==> src/rtl/fp8_pkg.sv <==
// Shared constants and types for the BF16 -> FP8 E4M3 operand feeder.
package fp8_pkg;
  localparam int BF16_W     = 16;
  localparam int BF16_EXP_W = 8;
  localparam int BF16_MAN_W = 7;
  localparam int E4M3_W     = 8;
  localparam int E4M3_EXP_W = 4;
  localparam int E4M3_MAN_W = 3;
  localparam int E4M3_BIAS  = 7;
  localparam int BF16_BIAS  = 127;
  localparam logic [6:0] E4M3_MAX_MAG = 7'h7F;

  typedef struct packed {
    logic [E4M3_W-1:0] code;
    logic              saturated;
  } e4m3_res_t;

  typedef enum logic [1:0] {
    ST_IDLE,
    ST_STREAM,
    ST_DRAIN
  } drain_state_t;
endpackage

==> src/rtl/bf16_to_e4m3.sv <==
// Combinational BF16 -> E4M3 (bias 7, no NaN/Inf codes) with round-to-nearest-even
// and saturation to +/-480.
module bf16_to_e4m3
  import fp8_pkg::*;
(
  input  logic [BF16_W-1:0] bf16_in,
  output e4m3_res_t         res
);
  localparam logic signed [9:0] BIAS_DIFF = 10'(BF16_BIAS - E4M3_BIAS);

  logic                  sgn;
  logic [BF16_EXP_W-1:0] exp_b;
  logic [BF16_MAN_W-1:0] man_b;
  logic signed [9:0]     e4;
  logic signed [9:0]     e_rnd;
  logic [9:0]            nsh;
  logic [16:0]           shifted;
  logic [E4M3_MAN_W:0]   mant_rnd;
  logic                  guard;
  logic                  sticky;
  logic                  rnd_up;

  always_comb begin
    sgn           = bf16_in[15];
    exp_b         = bf16_in[14:7];
    man_b         = bf16_in[6:0];
    e4            = $signed({2'b00, exp_b}) - BIAS_DIFF;
    e_rnd         = '0;
    nsh           = '0;
    shifted       = '0;
    mant_rnd      = '0;
    guard         = 1'b0;
    sticky        = 1'b0;
    rnd_up        = 1'b0;
    res.code      = {sgn, 7'h00};
    res.saturated = 1'b0;

    if (exp_b == '0) begin
      res.code = {sgn, 7'h00};
    end else if (exp_b == '1) begin
      // NaN loses its sign; Inf keeps it. Both clip to the largest magnitude.
      res.saturated = 1'b1;
      res.code      = (man_b == '0) ? {sgn, E4M3_MAX_MAG} : {1'b0, E4M3_MAX_MAG};
    end else if (e4 > 10'sd0) begin
      guard    = man_b[3];
      sticky   = |man_b[2:0];
      rnd_up   = guard & (sticky | man_b[4]);
      mant_rnd = {1'b0, man_b[6:4]} + {3'b000, rnd_up};
      e_rnd    = e4 + $signed({9'b0, mant_rnd[E4M3_MAN_W]});
      if (e_rnd > 10'sd15) begin
        res.saturated = 1'b1;
        res.code      = {sgn, E4M3_MAX_MAG};
      end else begin
        res.code = {sgn, e_rnd[E4M3_EXP_W-1:0], mant_rnd[E4M3_MAN_W-1:0]};
      end
    end else begin
      // Subnormal: {1,M} shifted right by 1-e4; bits [16:14] are the mantissa,
      // bit 13 the guard. A rounding carry lands in the exponent LSB.
      nsh = -e4;
      if (nsh < 10'd9) begin
        shifted  = {1'b1, man_b, 9'b0} >> nsh;
        guard    = shifted[13];
        sticky   = |shifted[12:0];
        rnd_up   = guard & (sticky | shifted[14]);
        mant_rnd = {1'b0, shifted[16:14]} + {3'b000, rnd_up};
        res.code = {sgn, 3'b000, mant_rnd};
      end
    end
  end
endmodule

==> src/rtl/bf16_fp8_feeder.sv <==
// Systolic-edge feeder: accepts LANES BF16 operands per beat, quantises to E4M3,
// skews lane i by i cycles, and signals done once a tile has fully drained.
module bf16_fp8_feeder
  import fp8_pkg::*;
#(
  parameter int LANES = 4,
  parameter int SATW  = 16
) (
  input  logic                clk,
  input  logic                rst,
  input  logic                in_valid,
  output logic                in_ready,
  input  logic [16*LANES-1:0] in_data,
  input  logic                in_last,
  output logic [8*LANES-1:0]  fp8_out,
  output logic [LANES-1:0]    lane_valid,
  output logic                done,
  output logic [SATW-1:0]     sat_count
);
  localparam int CW = $clog2(LANES + 2);
  localparam int PW = $clog2(LANES + 1);

  logic                accept;
  logic [16*LANES-1:0] data_p1_d, data_p1_q;
  logic                vld_p1_d, vld_p1_q;
  e4m3_res_t           res [LANES];
  logic [PW-1:0]       sat_lanes;
  logic [SATW:0]       sat_sum;
  logic [SATW-1:0]     sat_count_d, sat_count_q;
  drain_state_t        state_d, state_q;
  logic [CW-1:0]       cnt_d, cnt_q;
  logic                done_d, done_q;

  assign in_ready  = (state_q != ST_DRAIN);
  assign accept    = in_valid && in_ready;
  assign done      = done_q;
  assign sat_count = sat_count_q;

  always_comb begin
    data_p1_d = accept ? in_data : data_p1_q;
    vld_p1_d  = accept;
    sat_lanes = '0;
    for (int i = 0; i < LANES; i++) sat_lanes = sat_lanes + PW'(res[i].saturated);
    sat_sum     = {1'b0, sat_count_q} + (SATW+1)'(sat_lanes);
    sat_count_d = sat_count_q;
    if (vld_p1_q) sat_count_d = sat_sum[SATW] ? '1 : sat_sum[SATW-1:0];
  end

  always_comb begin
    state_d = state_q;
    cnt_d   = cnt_q;
    done_d  = 1'b0;
    case (state_q)
      ST_IDLE, ST_STREAM: begin
        if (accept) begin
          if (in_last) begin
            state_d = ST_DRAIN;
            cnt_d   = CW'(LANES);
          end else begin
            state_d = ST_STREAM;
          end
        end
      end
      ST_DRAIN: begin
        if (cnt_q == '0) begin
          done_d  = 1'b1;
          state_d = ST_STREAM;
        end else begin
          cnt_d = cnt_q - CW'(1);
        end
      end
      default: state_d = ST_IDLE;
    endcase
  end

  // S1: accepted beat; also control state and saturation counter
  always_ff @(posedge clk) begin
    if (rst) begin
      data_p1_q   <= '0;
      vld_p1_q    <= 1'b0;
      sat_count_q <= '0;
      state_q     <= ST_IDLE;
      cnt_q       <= '0;
      done_q      <= 1'b0;
    end else begin
      data_p1_q   <= data_p1_d;
      vld_p1_q    <= vld_p1_d;
      sat_count_q <= sat_count_d;
      state_q     <= state_d;
      cnt_q       <= cnt_d;
      done_q      <= done_d;
    end
  end

  for (genvar i = 0; i < LANES; i++) begin : g_lane
    logic [i:0][7:0] byte_d, byte_q;
    logic [i:0]      vld_d, vld_q;

    bf16_to_e4m3 u_cvt (
      .bf16_in (data_p1_q[16*i +: 16]),
      .res     (res[i])
    );

    // S2 is entry 0; entries 1..i form this lane's skew chain
    always_comb begin
      byte_d[0] = res[i].code;
      vld_d[0]  = vld_p1_q;
      for (int k = 1; k <= i; k++) begin
        byte_d[k] = byte_q[k-1];
        vld_d[k]  = vld_q[k-1];
      end
    end

    always_ff @(posedge clk) begin
      if (rst) begin
        byte_q <= '0;
        vld_q  <= '0;
      end else begin
        byte_q <= byte_d;
        vld_q  <= vld_d;
      end
    end

    assign fp8_out[8*i +: 8] = vld_q[i] ? byte_q[i] : 8'h00;
    assign lane_valid[i]     = vld_q[i];
  end
endmodule
==> config.mk <==
export PLATFORM = asap7
export DESIGN_NAME = bf16_fp8_feeder
export DESIGN_NICKNAME = d
export VERILOG_FILES = /design/src/rtl/fp8_pkg.sv /design/src/rtl/bf16_to_e4m3.sv /design/src/rtl/bf16_fp8_feeder.sv
export SDC_FILE = /design/constraint.sdc
export NUM_CORES = 1
export LEC_CHECK = 0
export BUFFER_PORTS_ARGS = -buffer_cell BUFx2_ASAP7_75t_R
export CORE_MARGIN = 1
export CORE_UTILIZATION = 60
export CORNER = TC
export DETAILED_ROUTE_END_ITERATION = 12
export PLACE_DENSITY_LB_ADDON = 0.05
export SYNTH_ARGS = -nofsm -noshare
export SYNTH_HDL_FRONTEND = slang
export SYNTH_HIERARCHICAL = 1
export SYNTH_MINIMUM_KEEP_SIZE = 0
export SYNTH_SLANG_ARGS = --single-unit
==> constraint.sdc <==
# times in ps, capacitances in fF
create_clock -name clk -period 742 [get_ports clk]
set_input_delay 37.1 -clock clk [delete_from_list [all_inputs] [get_ports clk]]
set_output_delay 37.1 -clock clk [all_outputs]
set_load 2 [all_outputs]
==> results.md, run 1 <==
Worst setup path:
- The data arrival time of the worst path is 657 ps.
- The number of buffers and inverters on the critical path is 3.
- The type of the setup path with the least slack is flop to flop.
- The largest individual stage delay along the critical path comes from the cell FAx1.
- For this run, the slowest stage of the critical path takes 55 ps.
- The type of element capturing the critical path is a flop.
- The largest fanout on the critical path is 11.
- The signal on the critical path passes through INVx1 -> AND3x1 -> AND2x2 -> AND3x1 -> AO21x1 -> AND2x2 -> INVx1 -> FAx1 -> FAx1 -> FAx1 -> INVx1 -> OR4x1 -> OR2x2 -> OR3x1 -> OA211x2.
- STA classifies the critical path startpoint as a flop.
- The data required time of the worst path is 820 ps.
- The kind of cell adding the most delay to the critical path is simple AND/OR/NAND/NOR gates.

Finish:
- The repair_antennas step left the layout with diodes totalling 0.
- The footprint of the multi-input gates is 90.4 um^2.
- Summing all non-filler instances in the final layout gives an area of 177 um^2.
- In the final design database the tool counted 1524 nets.
- Leaving out fill and tap cells, the most frequent cell in the layout is BUFx2.
- In the final layout, the share of cells above drive strength 1 is 44.1%.
- The count of filler cells inserted in the layout is 1380.
- The sequential cell area in the final layout is 49.9 um^2.
- The layout-stage area growth over the synthesis result is 15.1%.
- The library cells used most frequently in the layout, excluding fill and tap cells, are 250 x BUFx2, 171 x DFFHQNx1, 138 x INVx1, 138 x AO21x1, 106 x AND2x2.

CTS:
- TritonCTS built the clock tree.
- Post-CTS timing repair inserted 0 buffers for setup.
- The clock latency on the worst-skew pair is 89 ps.
- The maximum level of the CTS H-tree is 4.
- The number of clock sinks is 171.
- In this run the deepest clock path goes through 2 buffers.
- TritonCTS created 17 clock buffers.
- The root buffer cell is BUFx4.
- Clock-pin slew was measured on the worst setup and hold paths at 19 ps.
- The number of gates given a new drive strength after cts is 0.

Place:
- The number of buffer cells added on primary ports is 121.
- After legalization and detailed placement, the total HPWL measured 2.07 mm.
- The congestion estimate from routability-driven global placement came to 0.599.
- The area of placed instances is 159 um^2.

Worst hold path:
- The tightest min-delay check is of the input pin to flop type.

Logic synthesis:
- Summing the sequential cell areas from Yosys gives 32.4% of the chip area.
- Synthesis handed over a netlist of 1262 instances.
- The count of distinct cell types in the synthesized netlist is 35.
- The synthesized-area fraction occupied by xor and xnor cells is 4.79%.
- The fraction of synthesized cell area taken by the top area cell type is 32.4%.
- The cell taking the most area after synthesis is DFFHQNx1.
- Synthesis inferred 171 register bits.
- Of the total synthesized cell area, the portion taken by AND, OR, NAND and NOR gates is 24.8%.
- After synthesis, the largest family of logic cells by area is compound AO/OA/AOI/OAI gates.
- The async set or reset register ratio after synthesis is 0%.
- The synthesized netlist devotes 28.6% of its cell area to compound gates.
- The synthesized netlist devotes 0.483% of its cell area to adder and majority cells.
- The most used flip-flop cell after synthesis is DFFHQNx1.
- Yosys printed 36 warnings.
- The total standard cell area after synthesis is 154 um^2.
- The synthesized area per cell is 0.122 um^2.
- Synthesis produced a netlist with a net count of 1333.
- Yosys attributes the largest share of cell area to DFFHQNx1 32%, AO21x1 7.8%, OA211x2 7.5%.

Floorplanning:
- The core area is 255 um^2.
- The starting utilization of the core area is 60.5%.
- The die covers 325 um^2.
- The initialized floorplan defines 59 standard-cell rows.
- The die width is 18.0 um.
- In this run the vertical extent of the chip is 18.0 um.
- 122 I/O pins were placed.

STA:
- The worst path in the final design needs a cycle of 578 ps, including I/O delays and setup.
- The actual transition at the worst max-transition pin is 194 ps.
- Setup total negative slack on the finished layout was measured at 0 ps.
- The number of pins exceeding their max-slew limit in the final report is 0.
- The count of endpoints failing setup in the final report is 0.
- Setup repair after global routing left no endpoint under its margin.
- The final hold slack is 10.8 ps.
- The number of failing hold endpoints at the final stage is 0.
- Between clock sinks in the finished design, the worst skew comes to 8.08 ps.
- The worst pin sits at a relative slew slack of 39.3%.
- Derived from the worst setup path, the maximum achievable clock frequency is 1730 MHz.
- The part of the cycle the worst path needs is 78.0%.

Detailed routing:
- The routed length on M3 is 1.51 mm.
- In this run, the number of DRC markers left after iteration 0 of detailed routing was 367.
- After detailed routing, the M4 layer carries 232 um of wire.
- The routed design has 2.97 mm of wire.
- The total iterations of the first detailed-routing run is 7.
- The final routed wire length divided by cell count is 1.88 um.
- The count of nets left with antenna violations once routing finished came out at 0.
- The routed length on M2 is 1.16 mm.
- The routed layout has 11545 vias.
- The via-per-instance ratio is 7.29.
- The number of DRC violations after detailed routing is 0.

Job:
- The count of max-cap constraint violations is 0.

Global route:
- Entering global routing, the biggest net connects 70 pins.
- The total routing usage reported by global routing is 11.1%.
- The first global-routing pass estimated 4.84 mm of wire.
- After global routing the overflow that remains totals 0.
- The number of global-route vias before repair is 10552.

Power and ir drop:
- Power spread over the standard cell area amounts to 4170 mW/mm^2.
- The total leakage power is 154 nW.
- The maximum VDD drop is 0.00221 V.

Outcome:
- The flow ran to the end, and the final reports show no timing, DRC or antenna violations.
area by class of cell:
type	instances	share of cell area [%]
Multi-Input combinational cell	862	51.0
Sequential cell	171	28.1
Timing Repair Buffer	258	10.7
Inverter	143	3.60
Clock inverter	14	2.56
Clock buffer	18	2.15
Tap cell	118	1.94
per-stage QoR:
step                      power, mW  setup WS, ps  instances  util (%)
after floorplan               0.468           205       1262         -
after global placement        0.481           183       1422      62.6
after detailed placement      0.481           173       1422      62.6
after CTS                     0.740           163       1583      69.6
after global routing          0.759           140       1584      69.6
final                         0.739           164       1584      69.6
kinds of logic (layout without fill, tap and decap cells):
kind of cell               Yosys count  count (layout)
AOI/OAI and AO/OA                  395             395
xor gates and xnor gates            46              46
adders and majority gates            4               4
buffers and inverters              229             433
DFF                                171             171
and+or+nand+nor                    417             417
routing by layer:
metal,share of wire [%],global-route usage [%]
M7,0.13,0.157
M6,0,0
M5,2.2,2.19
M4,7.8,2.69
M3,51,23.0
M2,39,25.9
flip-flops by register name, indices dropped and copies added (netlist names):
register       flops
g_lane.byte_d     48
g_lane.vld_d       1
cnt_q              3
data_p1_q         64
g_lane.byte_q     32
state_q            2
g_lane.vld_q       4
sat_count         16
done               1
cells in the mapped netlist (5+ instances only):
master    number
AND5x1         5
BUFx6f        13
OA21x2        57
INVx1        139
AND4x1        12
OA211x2       99
DFFHQNx1     171
AOI21x1       25
OR4x1         32
OAI21x1       16
NOR2x1        99
NAND2x1       41
OR2x2         26
BUFx2         61
AO21x1       138
XNOR2x2       34
AO221x1       17
AO31x2         8
AND2x2       106
AO22x1        12
BUFx3          8
XOR2x2        12
OR3x1         30
AND3x1        61
AOI211x1      10
power breakdown:
group          switching [mW]  leakage (nW)  total (mW)  internal [mW]
logic                  0.0944           108       0.187         0.0922
registers             0.00632          38.2       0.297          0.291
clock network           0.131          8.17       0.255          0.124
total                   0.232           154       0.739          0.507
worst paths after layout:
path,start,to,slack [ps],cells past startpoint
worst max-delay path,data_p1_q[20],sat_count[14],164,15
worst min-delay path,rst,sat_count[11],11,3
worst max register to register,data_p1_q[20],sat_count[14],164,15
worst min register to register,g_lane[2].byte_d[20],g_lane[2].byte_q[20],41,1
repair_timing:
item / 4_1_cts / 5_1_grt
hold endpoints to repair: 66 / 1
hold buffers: 129 / 1
endpoints found under the setup margin: 0 / 0
worst reg2reg max path, stage delays in order, from the launching register on:
cell      delay (ps)
DFFHQNx1          50
INVx1             37
AND3x1            44
AND2x2            30
AND3x1            35
AO21x1            24
AND2x2            27
INVx1             18
FAx1              56
FAx1              43
FAx1              39
INVx1             19
OR4x1             48
OR2x2             35
OR3x1             30
OA211x2           35
No activity file was read; power rests on OpenSTA's default activity.
==> inputs of run 2 (changes only) <==
Clock period 742 ps to 540 ps, I/O delays scaled along.
==> results.md, run 2 (same netlist as run 1, synthesis figures left out) <==
Detailed routing:
- The total iterations of the first detailed-routing run is 4.
- In the routed layout, each cell is associated on average with a via count of 7.15.
- The number of DRC violations after detailed routing is 0.
- In this run the remaining antenna-violating nets after routing total 0.
- Dividing the detail-routed wire length by the instance count gives 1.84 um.
- The via count is 11736.
- The routed design has 3.01 mm of wire.
- The violation count after the first detailed-route iteration is 347.

Worst setup path:
- Among all stages on the critical path, the largest delay is contributed by FAx1.
- The kind of cell adding the most delay to the critical path is simple AND/OR/NAND/NOR gates.
- The worst setup path is captured at a flop.
- The largest fanout on the critical path is 6.
- The critical path goes through INVx1 -> AND3x4 -> AND2x4 -> AND3x4 -> AO21x1 -> AND2x4 -> INVx1 -> FAx1 -> FAx1 -> FAx1 -> INVx1 -> OR4x1 -> OR2x2 -> OR3x1 -> OA211x2.
- The startpoint kind of the worst setup timing path is a flop.
- The critical path contains buffers and inverters numbering 3 combined.
- The longest individual stage delay on the worst path is 59 ps.
- The data arrival time of the worst path is 593 ps.
- By startpoint and endpoint, the worst setup path is classified as flop to flop.
- Data on the critical path is required at its endpoint by 618 ps.

CTS:
- The tree is rooted in a BUFx4.
- The clock latency on the worst-skew pair is 90 ps.
- Clock-pin slew was measured on the worst setup and hold paths at 19 ps.
- The maximum level of the CTS H-tree is 4.
- TritonCTS created 17 clock buffers.
- Counting every sink on the clock net gives 171.
- TritonCTS built the clock tree.
- No sink is reached through more buffers than the 2 on the longest clock path.

Floorplanning:
- The initial utilization of the core area, before any placement, comes to 60.5%.
- The core area is 255 um^2.
- The die covers 325 um^2.
- During I/O placement, the number of pins put on the boundary was 122.
- The die is 18.0 um wide.
- From bottom edge to top edge, the die measures 18.0 um.
- The floorplan has 59 rows.

Global route:
- Global routing used 11.1% of the available tracks across all layers.
- The number of global-route vias before repair is 10605.
- The pin count of the biggest net entering global routing is 70.
- The total overflow left after global routing is 0.
- The first global-routing pass estimated 4.85 mm of wire.

Power and ir drop:
- In this run the power density over the cells is 5550 mW/mm^2.
- In this run the static leakage power is 161 nW.
- The maximum VDD drop is 0.00296 V.
- Power comes to 1.01 mW.

Place:
- Once detailed placement completed, the half-perimeter wirelength came to 2.09 mm.
- In this run the tool buffered the top-level ports with 121 buffer cells.
- The final weighted congestion in routability-driven placement is 0.566.

STA:
- Setup repair after global routing left no endpoint under its margin.
- For the pin with the worst max-slew slack, the measured transition is 204 ps.
- The part of the cycle the worst path needs is 95.4%.
- The number of failing hold endpoints at the final stage is 0.
- The smallest clock period supported by the final layout is computed as 515 ps.
- In this run the tightest slew margin relative to its limit is 36.3%.
- The number of pins exceeding their max-slew limit in the final report is 0.
- The final hold slack is 1.54 ps.
- The setup total negative slack is 0 ps.
- Setup violations remaining at the end of the flow were counted as 0.
- For this run, the top clock speed supported by timing is 1940 MHz.
- The maximum clock skew at final layout is 8.96 ps.

Finish:
- The register with the most flip-flops in the final layout is data_p1_q.
- The repair_antennas step left the layout with diodes totalling 0.
- The final net count is 1581.
- The top cell types in the final layout, fill and taps aside, are 268 x BUFx2, 171 x DFFHQNx1, 138 x AO21x1.
- The register with the most flip-flops in the layout has 64 of them.
- The most common library cell in the layout ignoring fill and taps is BUFx2.
- The post-route netlist has 46.6% of its cells at a drive strength greater than 1.
- The area growth from synthesis to layout is 18.1%.

Job:
- The tool flagged a number of max-cap violations equal to 0.

Worst hold path:
- The min-delay analysis places its worst path in the category input pin to flop.

Outcome:
- The run finished with clean final reports.
[run 2: worst paths after layout]
kind                                            from              endpoint  slack [ps]  cells past startpoint
worst max-delay path                   data_p1_q[53]         sat_count[14]          25                     15
worst min-delay path                     in_data[16]         data_p1_q[16]           2                      4
worst max register to register         data_p1_q[53]         sat_count[14]          25                     15
worst min register to register  g_lane[3].byte_d[14]  g_lane[3].byte_d[22]          43                      1
[run 2: worst register-to-register path, stage delays in order (launching register included)]
cell and delay, ps:
DFFHQNx1 50, INVx1 17, AND3x4 32, AND2x4 23, AND3x4 29, AO21x1 22, AND2x4 23, INVx1 13
FAx1 59, FAx1 40, FAx1 36, INVx1 18, OR4x1 49, OR2x2 34, OR3x1 30, OA211x2 35
[run 2: area by class of cell]
| type | instances | area [um^2] |
|---|---|---|
| sequential | 171 | 49.9 |
| fill | 1355 | 72.7 |
| tap | 118 | 3.44 |
| multi-input combinational | 862 | 90.9 |
| timing repair buffer | 315 | 23.8 |
| inverter | 143 | 6.43 |
| clock inverter | 15 | 4.14 |
| clock buffer | 17 | 3.37 |
[run 2: power breakdown]
part	leakage, nW	switching [mW]	internal [mW]	total, mW
Sequential	38.2	0.00884	0.399	0.408
Combinational	115	0.132	0.136	0.269
Clock	7.65	0.180	0.153	0.333
Total	161	0.321	0.689	1.01
[run 2: per-layer routing]
metal	global-route usage, %	up-vias	wire length (um)
M7	0	-	0
M6	0	0	0
M5	2.37	0	70
M4	2.79	84	244
M3	24.0	583	1560
M2	24.7	6239	1140
M1	-	4830	-
[run 2: what timing repair did]
item                                    in CTS  in global routing
hold endpoints to repair                    94                 17
hold buffers                               131                 17
setup buffers                                0                  4
gates resized for setup                      0                 13
endpoints found under the setup margin       0                  7
[run 2: stage by stage]
stage | instances | util, % | instance area, um^2 | setup WS (ps)
finish | 1641 | 71.5 | 182 | 25.0
global route | 1641 | 71.5 | 182 | 0.637
CTS | 1620 | 70.6 | 180 | 1.74
detailed placement | 1457 | 63.9 | 163 | 8.34
global placement | 1457 | 63.9 | 163 | 18.8
floorplan | 1262 | - | 154 | 3.20
==> inputs of run 3 (changes only) <==
Settings changed: CORE_MARGIN 1 to 2, CORE_UTILIZATION 60 to 59, SYNTH_HIERARCHICAL 1 to default, SYNTH_MINIMUM_KEEP_SIZE 0 to default.
==> results.md, run 3 <==
Detailed routing:
- For this block, the routed nets add up to 2.69 mm of wire.
- The routed length on M2 is 1.13 mm.
- In the routed layout, each cell is associated on average with a via count of 7.01.
- After detailed routing, the number of remaining DRC violations is 0.
- The total iterations of the first detailed-routing run is 4.
- Wire segments on M3 add up to 1.24 mm in the final route.
- The detailed router finished its first iteration with 222 violations.
- The final routed wire length divided by cell count is 1.86 um.
- The via count is 10123.
- Wire segments on M4 add up to 247 um in the final route.
- The count of antenna-violating nets left after detailed routing is 0.

CTS:
- For this design, the sink count on the clock tree is 171.
- The clock latency on the worst-skew pair is 87 ps.
- The CTS tree is done.
- In this run the clock root is driven by a BUFx4.
- The number of buffers created by CTS is 17.
- Clock-pin slew was measured on the worst setup and hold paths at 21 ps.
- CTS built an H-tree with a depth of 4.
- The maximum buffer depth of the clock tree is 2.

STA:
- Setup repair after global routing could not meet its margin everywhere.
- The maximum achievable frequency is 1700 MHz.
- Setup violations remaining at the end of the flow were counted as 16.
- The minimum clock period after layout is 587 ps.
- The number of pins exceeding their max-slew limit in the final report is 0.
- At the pin with the least slew margin, the transition time is 166 ps.
- The final critical-path setup slack is -46.7 ps.
- The part of the cycle the worst path needs is 109%.
- The worst max-slew margin expressed relative to the limit is 48.2%.
- Between clock sinks in the finished design, the worst skew comes to 7.10 ps.
- The number of failing hold endpoints at the final stage is 0.
- The setup total negative slack is -683 ps.

Logic synthesis:
- The commonest cells after synthesis are 171 x DFFHQNx1, 115 x NOR2x1, 97 x INVx1.
- The register bit count reported by yosys is 171.
- The cell taking the most area after synthesis is DFFHQNx1.
- Summing every instance area after synthesis gives 133 um^2.
- The most used flip-flop cell after synthesis is DFFHQNx1.
- The most frequent cell after synthesis is DFFHQNx1.
- Ranked by total cell area, the synthesized netlist is headed by DFFHQNx1 38%, NOR2x1 7.6%, OA211x2 7.6%.
- The share of the Yosys chip area taken by registers is 37.6%.
- The async set or reset register ratio after synthesis is 0%.
- Dividing the synthesized area by the synthesized cell count gives 0.126 um^2.
- The fraction of synthesized cell area taken by the top area cell type is 37.6%.
- The number of nets handed over by synthesis was 1121.
- The count of warnings emitted by yosys is 1.
- Counting every instance in the synthesized netlist gives 1050.
- The count of distinct cell types in the synthesized netlist is 35.

Worst setup path:
- On the critical path, the stage with the largest delay is an instance of DFFHQNx1.
- The startpoint kind of the worst setup timing path is a flop.
- The worst setup path is captured at a flop.
- The data arrival time of the worst path is 667 ps.
- Counting stages on the worst path, the most repeated cell is OR4x1.
- Traced cell by cell, the critical path runs through OR3x1 -> OR2x2 -> OR3x1 -> OR2x2 -> AOI21x1 -> FAx1 -> BUFx3 -> FAx1 -> INVx1 -> MAJx2 -> OR4x1 -> OR2x2 -> OR4x1 -> OR4x1 -> OR3x2 -> OR4x1 -> AND3x2.
- The longest individual stage delay on the worst path is 55 ps.
- In this run the critical register-to-register path is launched from data_p1_q[3].
- The critical register-to-register path endpoint is sat_count[14].
- The type of the setup path with the least slack is flop to flop.
- Of all nets on the critical path, the largest fanout is 5.
- Measured in cells, the most critical reg-to-reg path has a length of 17.
- For the worst setup path, the data required time is 620 ps.
- Setup slack on the worst reg-to-reg path comes out at -47 ps.

Worst hold path:
- The worst hold path was traced through 4 stages.
- The beginning of the worst hold path is in_data[49].
- The path with the worst hold slack has its endpoint at data_p1_q[49].
- The worst hold path belongs to the class input pin to flop.

Finish:
- The number of antenna cells inserted is 0.
- The fraction of layout cells with a size suffix above 1 is 45.7%.
- The final net count is 1394.
- The top cell types in the final layout, fill and taps aside, are 257 x BUFx2, 171 x DFFHQNx1, 115 x NOR2x1.
- The number of flip-flops under the largest register name is 64.
- From synthesis to final layout, the design area changed by 23.1%.
- The library cell used most frequently in the layout, excluding fill and tap cells, is BUFx2.
- The register with the most flip-flops in the final layout is data_p1_q.

Floorplanning:
- The initial utilization of the core area, before any placement, comes to 61.0%.
- The core area is 217 um^2.
- In this run the vertical extent of the chip is 19.0 um.
- 122 I/O pins were placed.
- The total number of placement rows is 54.
- The die is 19.0 um wide.
- The die covers 361 um^2.

Outcome:
- The flow ran to the end, but the final reports show violations.
- The final reports fail on negative setup slack.

Global route:
- The total routing usage reported by global routing is 8.82%.
- The number of global-route vias before repair is 8948.
- The global-route congestion overflow total is 0.
- The first global-routing pass estimated 4.33 mm of wire.
- Entering global routing, the biggest net connects 75 pins.

Power and ir drop:
- VDD sags by at most 0.00264 V.
- The design draws 971 uW.
- In this run the power density over the cells is 5950 mW/mm^2.
- The analysis attributes to cell leakage a power of 147 nW.

Place:
- The congestion estimate from routability-driven global placement came to 0.588.
- The number of buffer cells added on primary ports is 121.
- The final HPWL from detailed placement is 1.94 mm.

Job:
- The count of max-cap constraint violations is 0.
==> run 3: cells by family (layout without fill, tap and decap cells) <==
group                    Yosys count  after routing  synth area share, %
AND/OR/NAND/NOR                  354            354                 24.2
XOR/XNOR                          43             43                 5.20
AO/OA/AOI/OAI                    301            301                 24.7
flip-flops                       171            171                 37.6
buffers and inverters            177            463                 7.68
adder cells (fa/ha/maj)            4              4                0.561
==> run 3: power breakdown <==
part | switching [mW] | internal (mW)
combinational | 0.105 | 0.114
clock | 0.181 | 0.156
sequential | 0.0143 | 0.401
==> run 3: layout make-up <==
cell class / count / area (um^2)
Sequential cell: 171 / 49.9
Tap cell: 108 / 3.15
Inverter: 97 / 4.27
Fill cell: 1070 / 54.1
Clock inverter: 15 / 3.95
Clock buffer: 17 / 3.37
Multi-Input combinational cell: 702 / 72.7
Timing Repair Buffer: 334 / 25.9
==> run 3: critical path: cells and delay by family, from the launching register on <==
family                     cells  cell delay [ps]
and+or+nand+nor               11              363
DFF                            1               55
adders and majority gates      3              102
AOI/OAI and AO/OA              1               20
buffers and inverters          2               39
==> run 3: timing repair <==
action	4_1_cts	5_1_grt
setup endpoints to repair	16	16
resized for setup	3	3
hold endpoints to repair	93	6
pin swaps	11	9
setup buffers	3	3
hold buffers	131	6
==> run 3: how the worst max path moves through the flow <==
stage | from | end | cells after the start
4_1_cts | data_p1_q[3] | sat_count[15] | 17
3_5_place_dp | data_p1_q[3] | sat_count[14] | 17
6_report | data_p1_q[3] | sat_count[14] | 17
5_1_grt | data_p1_q[3] | sat_count[14] | 17
2_1_floorplan | data_p1_q[3] | sat_count[15] | 17
3_3_place_gp | data_p1_q[3] | sat_count[14] | 17
==> run 3: per-stage QoR <==
step | setup WS (ps) | hold WS (ps) | util (%) | std cells | instance area [um^2]
2_1_floorplan | -130 | 46.4 | - | 1050 | 133
3_3_place_gp | -36.0 | 48.9 | 66.7 | 1269 | 145
3_5_place_dp | -46.2 | 49.1 | 66.7 | 1269 | 145
4_1_cts | -47.3 | 2.16 | 74.7 | 1435 | 162
5_1_grt | -69.5 | -0.571 | 75.1 | 1444 | 163
6_report | -46.7 | 3.94 | 75.1 | 1444 | 163
==> run 3: per-layer routing <==
layer	share of wire [%]	GRT usage (%)
M3	46	16.8
M5	2.7	1.91
M6	0	0
M4	9.2	2.70
M2	42	21.6
M7	0	0
